File: src/rtl/mem_arb_pkg.sv
// Shared types and constants for the program/data memory bus arbiter.
package mem_arb_pkg;

  localparam int unsigned WAIT_W = 4;
  localparam int unsigned ADDR_W = 32;
  localparam int unsigned DATA_W = 32;

  typedef enum logic [1:0] {
    ST_IDLE,
    ST_ACCESS,
    ST_DONE
  } arb_state_e;

  typedef enum logic {
    GNT_PROG,
    GNT_DATA
  } grant_e;

  // Latched memory command of the current winner.
  typedef struct packed {
    logic              we;
    logic [ADDR_W-1:0] addr;
    logic [DATA_W-1:0] wdata;
  } mem_cmd_t;

  // Fixed priority: data wins any contention.
  function automatic grant_e pick_fixed(input logic d_req);
    return d_req ? GNT_DATA : GNT_PROG;
  endfunction

  // Alternating priority: on contention the requester not granted last wins.
  function automatic grant_e pick_rr(input logic p_req, input logic d_req, input grant_e last);
    if (p_req && d_req) begin
      return (last == GNT_PROG) ? GNT_DATA : GNT_PROG;
    end
    return d_req ? GNT_DATA : GNT_PROG;
  endfunction

endpackage

File: src/rtl/mem_arb_wait_cnt.sv
// Down-counter for memory wait states: load, decrement, zero flag.
module mem_arb_wait_cnt
  import mem_arb_pkg::*;
(
  input  logic              clk,
  input  logic              reset,
  input  logic              load,
  input  logic [WAIT_W-1:0] load_val,
  input  logic              dec,
  output logic              zero_c
);

  logic [WAIT_W-1:0] cnt;

  always_ff @(posedge clk) begin
    if (reset) begin
      cnt <= '0;
    end else if (load) begin
      cnt <= load_val;
    end else if (dec && (cnt != '0)) begin
      cnt <= cnt - WAIT_W'(1);
    end
  end

  assign zero_c = (cnt == '0);

endmodule

File: src/rtl/mem_bus_arbiter.sv
// Arbitrates program-fetch and data ports onto one single-port memory.
// Build macro ARB_ROUND_ROBIN_EN selects alternating priority; otherwise data wins.
module mem_bus_arbiter
  import mem_arb_pkg::*;
#(
  parameter int unsigned WAIT_STATES = 2
) (
  input  logic              CLK,
  input  logic              reset,
  input  logic              p_req,
  input  logic [ADDR_W-1:0] p_addr,
  output logic [DATA_W-1:0] p_rdata,
  output logic              p_ack,
  input  logic              d_req,
  input  logic              d_we,
  input  logic [ADDR_W-1:0] d_addr,
  input  logic [DATA_W-1:0] d_wdata,
  output logic [DATA_W-1:0] d_rdata,
  output logic              d_ack,
  output logic              mem_cs,
  output logic              mem_we,
  output logic [ADDR_W-1:0] mem_addr,
  output logic [DATA_W-1:0] mem_wdata,
  input  logic [DATA_W-1:0] mem_rdata
);

  arb_state_e state;
  grant_e     winner;
  mem_cmd_t   cmd_q;
  mem_cmd_t   cmd_c;
  grant_e     next_grant_c;
  logic       cnt_load_c;
  logic       cnt_dec_c;
  logic       cnt_zero_c;

`ifdef ARB_ROUND_ROBIN_EN
  grant_e last_grant;
  assign next_grant_c = pick_rr(p_req, d_req, last_grant);
`else
  assign next_grant_c = pick_fixed(d_req);
`endif

  // Command the winner would present if granted this cycle.
  always_comb begin
    cmd_c = '0;
    if (next_grant_c == GNT_DATA) begin
      cmd_c.we    = d_we;
      cmd_c.addr  = d_addr;
      cmd_c.wdata = d_wdata;
    end else begin
      cmd_c.addr  = p_addr;
    end
  end

  assign cnt_load_c = (state == ST_IDLE) && (p_req || d_req);
  assign cnt_dec_c  = (state == ST_ACCESS) && !cnt_zero_c;

  mem_arb_wait_cnt u_wait_cnt (
    .clk      (CLK),
    .reset    (reset),
    .load     (cnt_load_c),
    .load_val (WAIT_W'(WAIT_STATES)),
    .dec      (cnt_dec_c),
    .zero_c   (cnt_zero_c)
  );

  // Outputs are registered from the current state, so they trail it by one cycle.
  always_ff @(posedge CLK) begin
    if (reset) begin
      state     <= ST_IDLE;
      winner    <= GNT_PROG;
      cmd_q     <= '0;
      mem_cs    <= 1'b0;
      mem_we    <= 1'b0;
      mem_addr  <= '0;
      mem_wdata <= '0;
      p_ack     <= 1'b0;
      d_ack     <= 1'b0;
      p_rdata   <= '0;
      d_rdata   <= '0;
`ifdef ARB_ROUND_ROBIN_EN
      last_grant <= GNT_PROG;
`endif
    end else begin
      p_ack  <= 1'b0;
      d_ack  <= 1'b0;
      mem_cs <= 1'b0;
      mem_we <= 1'b0;
      unique case (state)
        ST_IDLE: begin
          if (p_req || d_req) begin
            winner <= next_grant_c;
            cmd_q  <= cmd_c;
`ifdef ARB_ROUND_ROBIN_EN
            last_grant <= next_grant_c;
`endif
            state  <= ST_ACCESS;
          end
        end
        ST_ACCESS: begin
          mem_cs    <= 1'b1;
          mem_we    <= cmd_q.we;
          mem_addr  <= cmd_q.addr;
          mem_wdata <= cmd_q.wdata;
          if (cnt_zero_c) begin
            state <= ST_DONE;
          end
        end
        ST_DONE: begin
          // mem_addr is still held, so read data is sampled as the select drops.
          if (winner == GNT_PROG) begin
            p_ack   <= 1'b1;
            p_rdata <= mem_rdata;
          end else begin
            d_ack <= 1'b1;
            if (!cmd_q.we) begin
              d_rdata <= mem_rdata;
            end
          end
          state <= ST_IDLE;
        end
        default: state <= ST_IDLE;
      endcase
    end
  end

endmodule

File: config.mk
export PLATFORM = asap7
export DESIGN_NAME = mem_bus_arbiter
export DESIGN_NICKNAME = d
export VERILOG_FILES = /design/src/rtl/mem_arb_pkg.sv /design/src/rtl/mem_arb_wait_cnt.sv /design/src/rtl/mem_bus_arbiter.sv
export SDC_FILE = /design/constraint.sdc
export NUM_CORES = 1
export LEC_CHECK = 0
export BUFFER_PORTS_ARGS = -buffer_cell BUFx4_ASAP7_75t_R
export CAP_MARGIN = 20
export CORE_MARGIN = 1
export CORE_UTILIZATION = 50
export CORNER = BC
export CTS_CLUSTER_DIAMETER = 10
export DETAILED_ROUTE_END_ITERATION = 6
export PLACE_DENSITY = 0.86
export SYNTH_ARGS = -nofsm -noshare
export SYNTH_HDL_FRONTEND = slang
export SYNTH_SLANG_ARGS = --single-unit
File: constraint.sdc
# times in ps, capacitances in fF
create_clock -name CLK -period 370 [get_ports CLK]
set_clock_uncertainty 15 [all_clocks]
set_input_delay 55.5 -clock CLK [delete_from_list [all_inputs] [get_ports CLK]]
set_output_delay 55.5 -clock CLK [all_outputs]
set_load 2 [all_outputs]
==> flow_summary.toml <==
[cts]
post_cts.repair.setup_buffers = 0
numCtsBuffers = 24
htreeDepth = 1
clk_pin_slew_ps = 12
cts_tree = "done"
root_buffer = "BUFx4"
ctsResizeCount = 0
cts.sink_count = 204
clkLatencyLatePin_ps = 69
cts_buffer_depth = 3

[power_and_ir_drop]
peakVddDrop_mv = 4.61
leakagePower_nw = 100
cellPowerDensity_nw_per_um2 = 13400

[sta]
period_needed_ps = 246
max_slew_margin = 0.276
max_freq_mhz = 4060
fin_crit_sh = 0.666
finalSetupViolCount = 0
tightest_slew_ps = 232
slew_viol_final = 0
setup_tns_ps = 0
rsz0062_at_grt = "no"
timing.final.hold_violations = 0
final.setup.worst_slack_ps = 124

[floorplanning]
die_w_um = 17.5
fp.dieH_um = 17.5
design.die.area_um2 = 307
ioPinCount = 265
initial_core_util = 0.507
core_um2 = 238
num_rows = 57

[cells_and_area]
drive_above_1_share = 0.476
insertedDiodeCount = 0
final_nets = 1364
design_area_um2 = 159
syn_to_final_growth_pct = 32.3
final_util = 0.670

[drt]
routed_wl_um = 2640
dr_wl_m3_um = 1180
routed-wl-m4_um = 363
routedWlPerCell_um = 1.94
drt_iter0_markers = 256
vias_per_cell = 6.72
m2_length_um = 963
vias = 9149
top_layer = "M6"
drcViolationCount = 0
ant_nets = 0
drt_first_pass_iters = 4

[place]
place_ws_ps = 104
gp_congestion = 0.549
portBuffers = 264
dp_hpwl_um = 1720
placed_cell_area_um2 = 145

[setup_path]
slowest_delay_ps = 56
startpoint_type = "flip-flop"
arrival_ps = 286
critPathKind = "flip-flop to flip-flop"
end_kind = "flip-flop"
critPathMaxFanout = 37
cp_cell_sequence = "AND2x4 > OAI21x1 > BUFx6f > AOI211x1"
required_ps = 409
cpMaxStageDelayCell = "DFFHQNx1"

[global_route]
track_usage = 0.102
grt_pass1_vias = 8644
overflow = 0
grt_max_degree = 164
grt_pass1_wl_um = 4190

[yosys]
ys_types = 23
yosysWarnings = 1
synth_seq_area_share = 0.494
syn_area_um2 = 120
synth-seq-cells = 204
syn-mean-instance-area_um2 = 0.134
synth_cells = 901
syn_nets = 1034

[run_status]
outcome = "finished clean"

[hold_path]
hold_class = "input port to flip-flop"

[flow_run]
cap_viol_max_count = 0
==> per-stage QoR <==
step                instances  power, mW  hold slack, ps
global placement         1213       1.42            26.6
finish                   1362       2.13            3.84
detailed placement       1213       1.42            26.4
CTS                      1354       2.13           0.336
floorplan                 901       1.28            25.5
global route             1362       2.18           0.135
==> area by class of cell <==
type / count / area [um2]
flip-flops and latches: 204 / 59.5
fillers: 1015 / 78.4
inverters: 206 / 9.07
multi-input cells: 417 / 45.4
well taps: 114 / 3.32
clock buffers: 42 / 6.07
clock inverters: 1 / 0.350
repair buffers: 378 / 35.6
==> worst max-delay path, delay by kind of cell (launching register included) <==
family,cells,cell delay (ps)
compound gates,2,67
flops,1,56
simple gates,1,24
buf+inv,1,40
==> power breakdown <==
part / total, mW / switching [mW] / internal, mW / leakage [nW]
Sequential: 0.981 / 0.0367 / 0.944 / 33.2
Clock: 0.702 / 0.300 / 0.402 / 5.15
Combinational: 0.446 / 0.198 / 0.248 / 61.7
Total: 2.13 / 0.535 / 1.59 / 100
==> metal layers <==
layer,GRT usage,vias to the layer above
M4,0.0475,142
M7,0,-
M6,0,0
M3,0.192,627
M2,0.231,4736
M1,-,3640
M5,0.0301,4
==> cell usage in the layout, fill, tap and decap left out <==
cell type,Yosys,routed
AND2x2,3,3
AND2x4,2,2
AND3x1,3,3
AND4x1,1,1
AO21x1,1,1
AO32x1,33,33
AOI211x1,33,33
AOI21x1,2,2
BUFx12,0,2
BUFx2,51,113
BUFx3,14,4
BUFx4,0,267
BUFx4f,2,8
BUFx6f,4,4
BUFx8,0,22
CKINVDCx6p67,0,1
DFFHQNx1,204,204
INVx1,205,204
INVx2,0,1
INVx4,1,1
NAND2x1,132,132
NOR2x1,3,3
OA211x2,162,162
OA21x2,2,2
OAI21x1,1,1
OR3x1,36,35
OR3x2,0,1
OR4x1,3,2
OR4x2,0,1
==> cells by family after synthesis <==
kind of cell	count (synthesis)	share of synthesized area
compound gates	234	0.242
buf+inv	280	0.130
flops	204	0.494
simple gates	183	0.134
==> path summary, 6_finish.rpt <==
check | cells after the start | endpoint | slack, ps | from
worst max register to register | 4 | cmd_q[61] | 124 | state[0]
worst max-delay path | 4 | cmd_q[61] | 124 | state[0]
worst min-delay path | 4 | cmd_q[33] | 4 | p_addr[1]
worst min register to register | 1 | cmd_q[53] | 27 | cmd_q[53]
==> what timing repair did <==
action                                 in CTS  in global routing
hold buffers                               98                  8
endpoints found under the hold margin      98                  7
setup endpoints to repair                   0                  0
==> flip-flops by register name (all words and copies together) (netlist names) <==
name and flops:
cmd_q 65, d_rdata 32, mem_addr 32, mem_wdata 32, p_rdata 32, u_wait_cnt.cnt 4, state 2, d_ack 1
mem_cs 1, mem_we 1, p_ack 1, winner 1
==> cell usage after synthesis (all sizes together) <==
cell type,count,share of area
INV,206,0.075
DFFHQN,204,0.49
OA211,162,0.16
NAND2,132,0.096
BUF,74,0.054
OR3,36,0.026
AO32,33,0.032
AOI211,33,0.048
AND2,5,0.0046
AND3,3,0.0022
NOR2,3,0.0022
OR4,3,0.0025
AOI21,2,0.0019
OA21,2,0.0017
AND4,1,0.00085
AO21,1,0.00073
OAI21,1,0.00097
Power figures use the tool's default switching activity.
